[config.mk]
export PLATFORM = ihp-sg13g2
export DESIGN_NAME = tile_frame_renderer
export DESIGN_NICKNAME = d
export VERILOG_FILES = /design/src/rtl/tile_frame_renderer.sv
export SDC_FILE = /design/constraint.sdc
export NUM_CORES = 1
export LEC_CHECK = 0
export BUFFER_PORTS_ARGS = -buffer_cell sg13g2_buf_2
export CORE_UTILIZATION = 40
export DETAILED_ROUTE_END_ITERATION = 10
export GPL_TIMING_DRIVEN = 0
export HOLD_SLACK_MARGIN = 0.15
export MAX_ROUTING_LAYER = Metal4
export PLACE_DENSITY = 0.6
export SYNTH_ARGS = -nofsm -noshare
export SYNTH_HDL_FRONTEND = slang
export SYNTH_SLANG_ARGS = --single-unit
[constraint.sdc]
create_clock -name clock -period 6.9 [get_ports clock]
set_clock_uncertainty 0.2 [all_clocks]
set_input_delay 0.69 -clock clock [delete_from_list [all_inputs] [get_ports clock]]
set_output_delay 0.69 -clock clock [all_outputs]
set_load 0.01 [all_outputs]
[src/rtl/tile_frame_renderer.sv]
// Tile-mapped raster renderer for an LT24-class panel: one pixel per handshake,
// tile-map lookup, texture fetch and colour-keyed sprite overlay.
module tile_frame_renderer #(
  parameter int unsigned SCREEN_W     = 240,
  parameter int unsigned SCREEN_H     = 320,
  parameter int unsigned TILE_LOG2    = 3,
  parameter int unsigned MAP_W        = 30,
  parameter int unsigned MAP_H        = 40,
  parameter int unsigned TILE_BITS    = 2,
  parameter int unsigned ROM_LAT      = 1,
  parameter logic [15:0] TRANSPARENT  = 16'h07E0,
  parameter logic [15:0] BLANK_COLOUR = 16'h0000,
  localparam int unsigned XW  = $clog2(SCREEN_W),
  localparam int unsigned YW  = $clog2(SCREEN_H),
  localparam int unsigned SXW = $clog2(MAP_W),
  localparam int unsigned SYW = $clog2(MAP_H),
  localparam int unsigned MAW = $clog2(MAP_W * MAP_H),
  localparam int unsigned TAW = TILE_BITS + 2 * TILE_LOG2,
  localparam int unsigned SAW = 2 * TILE_LOG2
) (
  input  logic                 clock,
  input  logic                 reset,
  input  logic                 enable,
  input  logic                 blank,
  input  logic                 sprite_en,
  input  logic [SXW-1:0]       sprite_x,
  input  logic [SYW-1:0]       sprite_y,
  output logic [MAW-1:0]       map_addr,
  input  logic [TILE_BITS-1:0] map_code,
  output logic [TAW-1:0]       tex_addr,
  input  logic [15:0]          tex_data,
  output logic [SAW-1:0]       spr_addr,
  input  logic [15:0]          spr_data,
  output logic [XW-1:0]        xAddr,
  output logic [YW-1:0]        yAddr,
  output logic [15:0]          pixelData,
  output logic                 pixelWrite,
  input  logic                 pixelReady,
  output logic                 frame_done,
  output logic                 busy
);

  localparam int unsigned CNTW = $clog2(ROM_LAT + 1) + 1;

  typedef enum logic [1:0] {S_IDLE, S_MAP, S_TEX, S_OUT} state_t;

  state_t               r_state;
  state_t               w_state_next;
  logic [CNTW-1:0]      r_cnt;
  logic [XW-1:0]        r_x;
  logic [YW-1:0]        r_y;
  logic [XW-1:0]        w_nx;
  logic [YW-1:0]        w_ny;
  logic                 r_blank;
  logic                 r_spr_en;
  logic [SXW-1:0]       r_spr_x;
  logic [SYW-1:0]       r_spr_y;
  logic                 r_offmap;
  logic [MAW-1:0]       r_map_addr;
  logic [TAW-1:0]       r_tex_addr;
  logic [SAW-1:0]       r_spr_addr;
  logic [15:0]          r_pixel;
  logic                 r_frame_done;

  logic                 w_hold_done;
  logic                 w_xfer;
  logic                 w_last_x;
  logic                 w_last_y;
  logic                 w_frame_end;
  logic                 w_latch;
  logic                 w_enter_map;
  logic [XW-TILE_LOG2-1:0] w_col;
  logic [YW-TILE_LOG2-1:0] w_row;
  logic                 w_offmap;
  logic [MAW-1:0]       w_map_addr;
  logic                 w_spr_hit;
  logic [15:0]          w_pixel;

  assign w_hold_done = (r_cnt == CNTW'(ROM_LAT));
  assign w_xfer      = (r_state == S_OUT) && pixelReady;
  assign w_last_x    = (r_x == XW'(SCREEN_W - 1));
  assign w_last_y    = (r_y == YW'(SCREEN_H - 1));
  assign w_frame_end = w_xfer && w_last_x && w_last_y;
  assign w_latch     = enable && ((r_state == S_IDLE) || w_frame_end);

  // Raster position that will hold after this edge; the map address is
  // computed from it so it is already registered on MAP entry.
  always_comb begin
    w_nx = r_x;
    w_ny = r_y;
    if (w_xfer) begin
      if (w_last_x) begin
        w_nx = '0;
        w_ny = w_last_y ? '0 : r_y + YW'(1);
      end else begin
        w_nx = r_x + XW'(1);
      end
    end
  end

  always_comb begin
    w_col      = w_nx[XW-1:TILE_LOG2];
    w_row      = w_ny[YW-1:TILE_LOG2];
    w_offmap   = (32'(w_col) >= MAP_W) || (32'(w_row) >= MAP_H);
    w_map_addr = '0;
    if (!w_offmap) begin
      w_map_addr = MAW'(w_col) + MAW'(MAP_W) * MAW'(w_row);
    end
  end

  always_comb begin
    w_state_next = r_state;
    case (r_state)
      S_IDLE: if (enable) w_state_next = S_MAP;
      S_MAP:  if (w_hold_done) w_state_next = S_TEX;
      S_TEX:  if (w_hold_done) w_state_next = S_OUT;
      S_OUT: begin
        if (w_xfer) begin
          if (w_frame_end && !enable) w_state_next = S_IDLE;
          else                        w_state_next = S_MAP;
        end
      end
      default: w_state_next = S_IDLE;
    endcase
  end

  assign w_enter_map = (w_state_next == S_MAP) && (r_state != S_MAP);

  always_comb begin
    w_spr_hit = r_spr_en
             && (32'(r_x[XW-1:TILE_LOG2]) == 32'(r_spr_x))
             && (32'(r_y[YW-1:TILE_LOG2]) == 32'(r_spr_y))
             && (spr_data != TRANSPARENT);
    w_pixel = tex_data;
    if (r_blank || r_offmap) w_pixel = BLANK_COLOUR;
    else if (w_spr_hit)      w_pixel = spr_data;
  end

  always_ff @(posedge clock) begin
    if (reset) r_state <= S_IDLE;
    else       r_state <= w_state_next;
  end

  always_ff @(posedge clock) begin
    if (reset || (w_state_next != r_state)) begin
      r_cnt <= '0;
    end else if ((r_state == S_MAP) || (r_state == S_TEX)) begin
      r_cnt <= r_cnt + CNTW'(1);
    end
  end

  always_ff @(posedge clock) begin
    if (reset) begin
      r_x          <= '0;
      r_y          <= '0;
      r_blank      <= 1'b0;
      r_spr_en     <= 1'b0;
      r_spr_x      <= '0;
      r_spr_y      <= '0;
      r_offmap     <= 1'b0;
      r_map_addr   <= '0;
      r_tex_addr   <= '0;
      r_spr_addr   <= '0;
      r_pixel      <= '0;
      r_frame_done <= 1'b0;
    end else begin
      r_x          <= w_nx;
      r_y          <= w_ny;
      r_frame_done <= w_frame_end;
      if (w_latch) begin
        r_blank  <= blank;
        r_spr_en <= sprite_en;
        r_spr_x  <= sprite_x;
        r_spr_y  <= sprite_y;
      end
      if (w_enter_map) begin
        r_map_addr <= w_map_addr;
        r_offmap   <= w_offmap;
      end
      if ((r_state == S_MAP) && w_hold_done) begin
        r_tex_addr <= {map_code, r_y[TILE_LOG2-1:0], r_x[TILE_LOG2-1:0]};
        r_spr_addr <= {r_y[TILE_LOG2-1:0], r_x[TILE_LOG2-1:0]};
      end
      if ((r_state == S_TEX) && w_hold_done) begin
        r_pixel <= w_pixel;
      end
    end
  end

  assign map_addr   = r_map_addr;
  assign tex_addr   = r_tex_addr;
  assign spr_addr   = r_spr_addr;
  assign xAddr      = r_x;
  assign yAddr      = r_y;
  assign pixelData  = r_pixel;
  assign pixelWrite = (r_state == S_OUT);
  assign frame_done = r_frame_done;
  assign busy       = (r_state != S_IDLE);

endmodule

# Yosys cells after proc, flatten, opt, wreduce, memory -nomap -nowiden
# Index checks and enable logic that the tools add are counted.
[word_totals] register_bits=77 inputBits=51 wordCells=69
[classes] n_addsub=4 mul=1 order_cmp=2 n_eq_ne=12 n_mux=14 n_reduce_logical=20
[op_table] op="16-bit two-way mux" n=2
[op_table] op="9-bit two-way mux" n=3
[op_table] op="8-bit two-way mux" n=2
[op_table] op="16-bit by 11-bit != test with 1-bit output (second input constant)" n=1
[op_table] op="5-bit by 11-bit adder with 11-bit output" n=1
[op_table] op="1-bit logical AND" n=11
[op_table] op="11-bit two-way mux" n=1
[op_table] op="4-bit by 6-bit multiplier with 10-bit output (first input constant)" n=1
[op_table] op="9-bit by 1-bit adder with 9-bit output (second input constant)" n=1
[op_table] op="9-bit equality test (second input constant)" n=1
[op_table] op="8-bit by 1-bit adder with 8-bit output (second input constant)" n=1
[op_table] op="8-bit equality test (second input constant)" n=1
[op_table] op="2-bit two-way mux" n=4
[op_table] op="2-bit case mux with 4 select lines" n=1
[op_table] op="2-bit by 1-bit equality test with 1-bit output (second input constant)" n=3
[op_table] op="6-bit equality test" n=1
[op_table] op="6-bit >= comparator (second input constant)" n=1
[op_table] op="5-bit equality test" n=1
[op_table] op="5-bit >= comparator (second input constant)" n=1
[op_table] op="1-bit logical OR" n=5
[op_table] op="2-bit equality test (second input constant)" n=2
[op_table] op="2-bit by 1-bit adder with 2-bit output (second input constant)" n=1
[op_table] op="2-bit zero test" n=1
[op_table] op="2-bit by 1-bit != test with 1-bit output (second input constant)" n=1
[op_table] op="other kinds (5)" n=5

# Logic depth before layout (Yosys ltp)
# Gate-level depths: netlist of the first run.
[logic_depth] ltp_word=10 mapped_depth=16

# Worst setup path before layout of the first run
# Ideal clock, no wire load.
[synth_timing] path_type="in2reg" from="input pixelReady" to="register r_map_addr[10], in the netlist map_addr[10]" t_arrival_ns=2.284 required_time_ns=6.562 slack_ns=4.278 stages=13 cell_sequence="and4_1 > buf_8 > and4_2 > nand3_1 > buf_2 > nand3b_1 > a22oi_1 > xnor2_1 > a21o_2 > a21oi_2 > mux2_1 > or2_1 > a221oi_1"
[synth_via] elab_chain_len=9
[synth_lines] element="start, declared" line_no="38" text="input logic pixelReady,"
[synth_lines] element="1-bit logical AND (*)" line_no="80" text="assign w_xfer = (r_state == S_OUT) && pixelReady;"
[synth_lines] element="branches (longest 8 deep; another with 5-bit by 11-bit adder with 11-bit output)"
[synth_lines] element="end signal, assigned" line_no="177" text="r_map_addr <= w_map_addr;"
[synth_lines] element="end, declared" line_no="59" text="logic [MAW-1:0] r_map_addr;"
# Every way passes the cells marked *.
# A chain may end at the register's enable or synchronous reset.

# Worst setup path after layout of the first run
# Same ends and word-level chain as after synthesis.

==> results of run 1 <==
==> stage by stage <==
stage | instances | setup WS [ps]
global placement | 812 | 3934
finish | 926 | 3762
CTS | 925 | 3810
detailed placement | 849 | 3505
global route | 926 | 3597
floorplan | 701 | 4278
==> worst paths after layout <==
| kind | start | slack [ps] | cells after the start | to |
|---|---|---|---|---|
| worst max-delay path | pixelReady | 3760 | 17 | map_addr[10] |
| worst min-delay path | xAddr[0] | 150 | 2 | tex_addr[0] |
| worst max register to register | r_state[0] | 3990 | 17 | map_addr[10] |
| worst min register to register | xAddr[0] | 150 | 2 | tex_addr[0] |
==> layer usage <==
layer,vias to the layer above,track usage,part of all wire
Metal5,-,-,0
Metal2,2435,0.2370,0.52
Metal4,0,0.0001310,0.042
Metal1,2750,-,-
Metal3,172,0.1490,0.44
==> power groups by stage <==
stage | sequential, W | clock, W | combinational, W
2_1_floorplan | 0.000577 | 0 | 0.0000373
3_3_place_gp | 0.000577 | 0 | 0.0000605
3_5_place_dp | 0.000578 | 0 | 0.0000643
4_1_cts | 0.000572 | 0.000510 | 0.0000740
5_1_grt | 0.000572 | 0.000534 | 0.0000823
6_report | 0.000572 | 0.000502 | 0.0000742
==> area by class of cell <==
cell class | instances | area, um2 | share of cell area
inverter | 17 | 97.98 | 0.007888
tie | 71 | 515.3 | 0.04148
clock inverter | 9 | 48.99 | 0.003944
sequential | 71 | 3478 | 0.2800
timing repair buffer | 199 | 2108 | 0.1697
buffer | 63 | 596.9 | 0.04806
clock buffer | 17 | 749.3 | 0.06033
multi-input combinational | 479 | 4826 | 0.3885
==> sequential cells by signal, indices dropped and copies added (netlist names), 2 cells and up <==
signal	count
r_spr_y	6
pixelData	16
tex_addr	8
yAddr	9
r_spr_x	5
xAddr	8
r_state	2
map_addr	11
r_cnt	2
==> logic make-up after synthesis <==
group,after synthesis
other,1
DFF,71
muxes,19
buffers and inverters,80
and+or+nand+nor,272
xor gates and xnor gates,41
AOI/OAI and AO/OA,147
==> cell usage in the layout (no fill, tap or decap), types with 6 or more instances in the layout <==
cell type	instances
buf_2	124
buf_1	76
nand2_1	74
nor2_1	71
dfrbpq_1	71
tiehi	71
a21oi_1	65
dlygate4sd3_1	51
o21ai_1	33
a22oi_1	33
inv_1	25
nand3_1	24
xnor2_1	23
mux2_1	19
xor2_1	18
buf_16	16
nand4_1	14
nor3_1	14
and2_1	11
nor2b_1	11
a21o_1	8
buf_4	7
nand2b_1	7
or3_1	6
nor4_1	6
==> worst max-delay path, delay by kind of cell <==
| kind | cells | cell delay (ps) |
|---|---|---|
| buffers and inverters | 6 | 770 |
| AND/OR/NAND/NOR | 4 | 640 |
| AO/OA/AOI/OAI | 7 | 990 |
==> what timing repair did <==
item	4_1_cts	5_1_grt
endpoints found under the hold margin	49	1
gates resized for setup	0	0
hold buffers	50	1
==> results.sh, run 1 <==
export IMPL_grt_pass1_wl_um=36630
export IMPL_hold_class="flop to flop"
export IMPL_die_x_um=185.1
export IMPL_cts_root_buf="buf_8"
export IMPL_synth_area_per_cell_um2=14.27
export IMPL_ios=112
export IMPL_synth_xor_area_frac=0.06608
export IMPL_finalSetupViolations=0
export IMPL_slowest_stage="and4_2"
export IMPL_syn_inst=631
export IMPL_ir_worst_vdd_v=0.001021
export IMPL_crit_fanout=8
export IMPL_synth_comb_area_leader="simple AND/OR/NAND/NOR gates"
export IMPL_ys_seq_elements=71
export IMPL_comb_power_share=0.065
export IMPL_status="finished, violations left"
export IMPL_seqPwrFrac=0.498
export IMPL_taps=0
export IMPL_initial_core_util=0.4080
export IMPL_ys_top_cells_by_count="nand2_1, dfrbpq_1, nor2_1, a21oi_1, buf_1"
export IMPL_crit_path_start_kind="input port"
export IMPL_wl_metal4_um=996
export IMPL_vias=5357
export IMPL_slew_headroom=0.7825
export IMPL_p_clk_frac=0.437
export IMPL_tns_ps=0
export IMPL_drv_fanout=1
export IMPL_die_y_um=185.1
export IMPL_area_growth_pct=37.91
export IMPL_synth_top_area_frac=0.3862
export IMPL_max_freq_ghz=0.3187
export IMPL_synth_distinct_cells=38
export IMPL_synthMuxAreaShare=0.03828
export IMPL_antenna_found_initial=0
export IMPL_finalHoldViolCount=0
export IMPL_core_um2=22080
export IMPL_nets=970
export IMPL_drt_iter0_drc=339
export IMPL_worstMarginPinSlew_ps=545.4
export IMPL_drv_slew=0
export IMPL_wl_um=23530
export IMPL_p_int_w=0.0009545
export IMPL_synth_cell_area_um2=9007
export IMPL_clock_sinks=71
export IMPL_synth_area_leaders="dfrbpq_1, a21oi_1, nand2_1"
export IMPL_p_leak_nw=679.8
export IMPL_gp_congestion=0.5811
export IMPL_n_fill_cell=1265
export IMPL_drive_gt1_frac=0.1836
export IMPL_core_rowCount=39
export IMPL_postLayoutCellArea_um2=12420
export IMPL_cts_setup_buffers=0
export IMPL_drt_metal2_wl_um=12200
export IMPL_metal3_length_um=10330
export IMPL_slowest_delay_ps=220
export IMPL_arrival_ps=3090
export IMPL_grt_max_degree=17
export IMPL_violations="fanout limit"
export IMPL_fin_crit_sh=0.4548
export IMPL_path_cells="buf_2 > and4_1 > buf_8 > and4_2 > buf_8 > buf_1 > buf_8 > buf_1 > a21oi_1 > a21oi_1 > a22oi_1 > o21ai_1 > o21ai_1 > nor2_1 > o21ai_1 > or2_1 > a221oi_1"
export IMPL_wl_per_cell_um=25.41
export IMPL_cts_tree="built"
export IMPL_ant_nets=0
export IMPL_cts_buffers=17
export IMPL_cp_end_kind="flop"
export IMPL_overflow=0
export IMPL_crit_type="input port to flop"
export IMPL_die_area_um2=34250
export IMPL_power_density_nw_per_um2=92.45
export IMPL_synth_compound_area_frac=0.1627
export IMPL_yosys_area_top_type="dfrbpq_1"
export IMPL_hold_slack_ps=151.8
export IMPL_clock_path_buffers=2
export IMPL_via_per_inst=5.785
export IMPL_rsz0062_at_grt="no"
export IMPL_dr_pass1_iters=5
export IMPL_finalPower_w=0.001148
export IMPL_fin_crit_ps=3138
export IMPL_p_switching_w=0.0001932
export IMPL_switching_share=0.1683
export IMPL_drc_errors=0
export IMPL_critPathRequiredTime_ps=6860
export IMPL_track_usage=0.1305
export IMPL_dpl_cell_area_um2=10790
export IMPL_htreeDepth=4
export IMPL_yosysSeqAreaShare=0.3862
export IMPL_clk_pin_slew_ps=30
export IMPL_final_util=0.5626
export IMPL_grt_pass1_vias=5543
export IMPL_yosysMostFrequentCell="nand2_1"
export IMPL_synth_simple_area_share=0.2688
export IMPL_ys_flop_type="dfrbpq_1"
export IMPL_yosys_warnings=1
export IMPL_hpwl_um=18410
export IMPL_clkLatencyLatePin_ps=300
export IMPL_drv_cap=0
export IMPL_antenna_cells=0
export IMPL_io_buffers=111
Power figures use the tool's default switching activity.
==> run 2, diff against run 1 <==
--- a/config.mk
+++ b/config.mk
@@ -5,13 +5,14 @@
 export SDC_FILE = /design/constraint.sdc
 export NUM_CORES = 1
 export LEC_CHECK = 0
+export ABC_AREA = 1
 export BUFFER_PORTS_ARGS = -buffer_cell sg13g2_buf_2
 export CORE_UTILIZATION = 40
 export DETAILED_ROUTE_END_ITERATION = 10
 export GPL_TIMING_DRIVEN = 0
 export HOLD_SLACK_MARGIN = 0.15
 export MAX_ROUTING_LAYER = Metal4
-export PLACE_DENSITY = 0.6
+export PLACE_DENSITY = 0.61
 export SYNTH_ARGS = -nofsm -noshare
 export SYNTH_HDL_FRONTEND = slang
 export SYNTH_SLANG_ARGS = --single-unit
==> constraint.sdc (replaced) <==
create_clock -name clock -period 2.9 [get_ports clock]
set_clock_uncertainty 0.2 [all_clocks]
set_input_delay 0.29 -clock clock [delete_from_list [all_inputs] [get_ports clock]]
set_output_delay 0.29 -clock clock [all_outputs]
set_load 0.01 [all_outputs]
==> run 2 against run 1 <==
Compared with the run above:
- the flow still finishes with violations (fanout limit)
- cell count rose by 3.2%
- combinational power rose to 2.5 times the previous value
- utilization rose by 7.0 points
==> results.sh, run 2 <==
export IMPL_critical_path_top_delay_family="simple AND/OR/NAND/NOR gates"
export IMPL_dpl_cell_area_um2=9549
export IMPL_slew_headroom=0.8509
export IMPL_largest_reg_flops=16
export IMPL_worstMarginPinSlew_ps=373.9
export IMPL_drv_cap=0
export IMPL_ios=112
export IMPL_finalSetupViolations=0
export IMPL_r2r_slack_ps=110
export IMPL_path_cells="nand3_1 > buf_4 > nor2_2 > nand4_1 > buf_2 > nor3_2 > nand2_2 > nand2_1 > nand3_1 > nand2_1 > nand2_1 > nand2b_1 > nand2_1 > xnor2_1 > nand2_2 > nand3_1 > nand2_1 > nor2_2 > inv_2 > nor2_1 > nand2_1 > nand2_1 > nand2_1 > a21oi_1"
export IMPL_p_leak_nw=520.1
export IMPL_drc_errors=0
export IMPL_grt_pass1_wl_um=31510
export IMPL_ys_top_cells_by_count="nand2_1, inv_1, dfrbpq_1, a21oi_1, nor2_1"
export IMPL_taps=0
export IMPL_grt_pass1_vias=4877
export IMPL_cp_end_kind="flop"
export IMPL_clk_pin_slew_ps=30
export IMPL_status="finished, violations left"
export IMPL_area_growth_pct=52.39
export IMPL_violations="fanout limit"
export IMPL_slowest_stage="dfrbpq_2"
export IMPL_worstHoldStart="tex_addr[1]"
export IMPL_synth_distinct_cells=29
export IMPL_fin_crit_sh=0.9614
export IMPL_final_util=0.6328
export IMPL_yosysSeqAreaShare=0.4392
export IMPL_ys_seq_elements=71
export IMPL_antenna_cells=0
export IMPL_crit_fanout=6
export IMPL_yosys_warnings=1
export IMPL_htreeDepth=4
export IMPL_wl_um=20250
export IMPL_die_x_um=175.7
export IMPL_max_freq_ghz=0.3587
export IMPL_dr_pass1_iters=4
export IMPL_timing_rr_start="r_state[1]"
export IMPL_layout_common_cells="nand2_1, buf_2, inv_1, dlygate4sd3_1, tiehi"
export IMPL_cts_buffers=17
export IMPL_die_y_um=175.7
export IMPL_synth_top_area_frac=0.4392
export IMPL_final_cells=956
export IMPL_grt_max_degree=17
export IMPL_power_density_nw_per_um2=227.5
export IMPL_crit_type="flop to flop"
export IMPL_drv_slew=0
export IMPL_vias=4939
export IMPL_finalWorstSetupSlack_ps=112.1
export IMPL_cts_root_buf="buf_8"
export IMPL_gp_congestion=0.6082
export IMPL_hpwl_um=14990
export IMPL_drt_iter0_drc=280
export IMPL_ir_worst_vdd_v=0.006881
export IMPL_synth_cell_area_um2=7920
export IMPL_syn_inst=617
export IMPL_drive_gt1_frac=0.1820
export IMPL_overflow=0
export IMPL_hold_class="flop to flop"
export IMPL_final_common_cell="nand2_1"
export IMPL_crit_path_start_kind="flop"
export IMPL_finalPower_w=0.002745
export IMPL_finalHoldViolCount=0
export IMPL_core_um2=19070
export IMPL_cp_num_buf_inv=3
export IMPL_place_inst=814
export IMPL_use_metal4=0.001319
export IMPL_postLayoutCellArea_um2=12070
export IMPL_cp_startpoint="r_state[1]"
export IMPL_ant_nets=0
export IMPL_synth_area_per_cell_um2=12.84
export IMPL_cp_common_cell="nand2_1"
export IMPL_dp_slack_ps=-419.8
export IMPL_use_metal3=0.1309
export IMPL_antenna_found_initial=0
export IMPL_synth_area_leaders="dfrbpq_1, nand2_1, a21oi_1"
export IMPL_via_per_inst=5.166
export IMPL_track_usage=0.1225
export IMPL_die_area_um2=30870
export IMPL_gr_max_usage_layer="Metal2"
export IMPL_wl_per_cell_um=21.18
export IMPL_yosys_area_top_type="dfrbpq_1"
export IMPL_cts_tree="built"
export IMPL_drv_fanout=1
export IMPL_ys_flop_type="dfrbpq_1"
export IMPL_fin_crit_ps=2788
export IMPL_clock_path_buffers=2
export IMPL_io_buffers=110
export IMPL_nets=1000
export IMPL_clock_sinks=71
export IMPL_yosysMostFrequentCell="nand2_1"
export IMPL_slowest_delay_ps=210
export IMPL_critPathRequiredTime_ps=2860
export IMPL_initial_core_util=0.4152
export IMPL_arrival_ps=2750
export IMPL_use_metal2=0.2328
export IMPL_clkLatencyLatePin_ps=300
export IMPL_core_rowCount=36
-- run 2: cell count changes after synthesis, moves of 7 or more --
cell	delta
xor2_1	-17
a21o_1	-7
nor2_1	-14
nand3_1	+30
mux2_1	-19
nand2_2	+7
nand2_1	+54
xnor2_1	-8
nand2b_1	+21
inv_1	+69
a22oi_1	-32
and2_1	-10
buf_2	-12
buf_1	-17
-- run 2: path summary, 6_finish.rpt --
check                                   end  cells after the start
worst max-delay path            map_addr[8]                     24
worst min-delay path            tex_addr[1]                      2
worst max register to register  map_addr[8]                     24
worst min register to register  tex_addr[1]                      2
-- run 2: tightest hold or removal path: cells and delay by family, from the launching register on --
family | cells | cell delay [ps]
AOI/OAI and AO/OA | 2 | 120
DFF | 1 | 190
-- run 2: cells by family after synthesis --
| family | Yosys count | share of synthesized area |
|---|---|---|
| xor gates and xnor gates | 16 | 0.02932 |
| other | 1 | 0.0009164 |
| AOI/OAI and AO/OA | 101 | 0.1171 |
| and+or+nand+nor | 317 | 0.3297 |
| buffers and inverters | 111 | 0.08385 |
| DFF | 71 | 0.4392 |
-- run 2: routing by layer --
layer | vias up | wire length, um | part of all wire
Metal5 | - | 0 | 0
Metal4 | 0 | 506 | 0.025
Metal3 | 106 | 8449 | 0.42
Metal2 | 2193 | 11290 | 0.56
Metal1 | 2640 | - | -
-- run 2: power breakdown --
part           internal (W)  switching, W
Combinational     0.0000909     0.0000963
Sequential          0.00136     0.0000127
Clock              0.000834      0.000350
Total               0.00229      0.000459
-- run 2: final cells by class --
type,count,area (um2)
inverters,87,486.3
flip-flops and latches,71,3482
fillers,1024,7004
plain buffers,23,174.2
tie cells,71,515.3
repair buffers,244,2787
clock inverters,9,48.99
clock buffers,17,749.3
multi-input cells,434,3827
-- run 2: repair_timing --
action | CTS | global route
hold buffers | 87 | 0
setup endpoints to repair | 8 | 22
gates resized for setup | 0 | 24
pin swaps | 2 | 16
setup buffers | 3 | 27
hold endpoints to repair | 50 | 0
-- run 2: through the flow --
stage                     hold slack, ps  TNS [ps]
final                              145.4         0
after global routing               166.6    -370.8
after CTS                          150.9         0
after detailed placement           81.23     -2057
after global placement             74.64    -930.9
after floorplan                    90.49         0
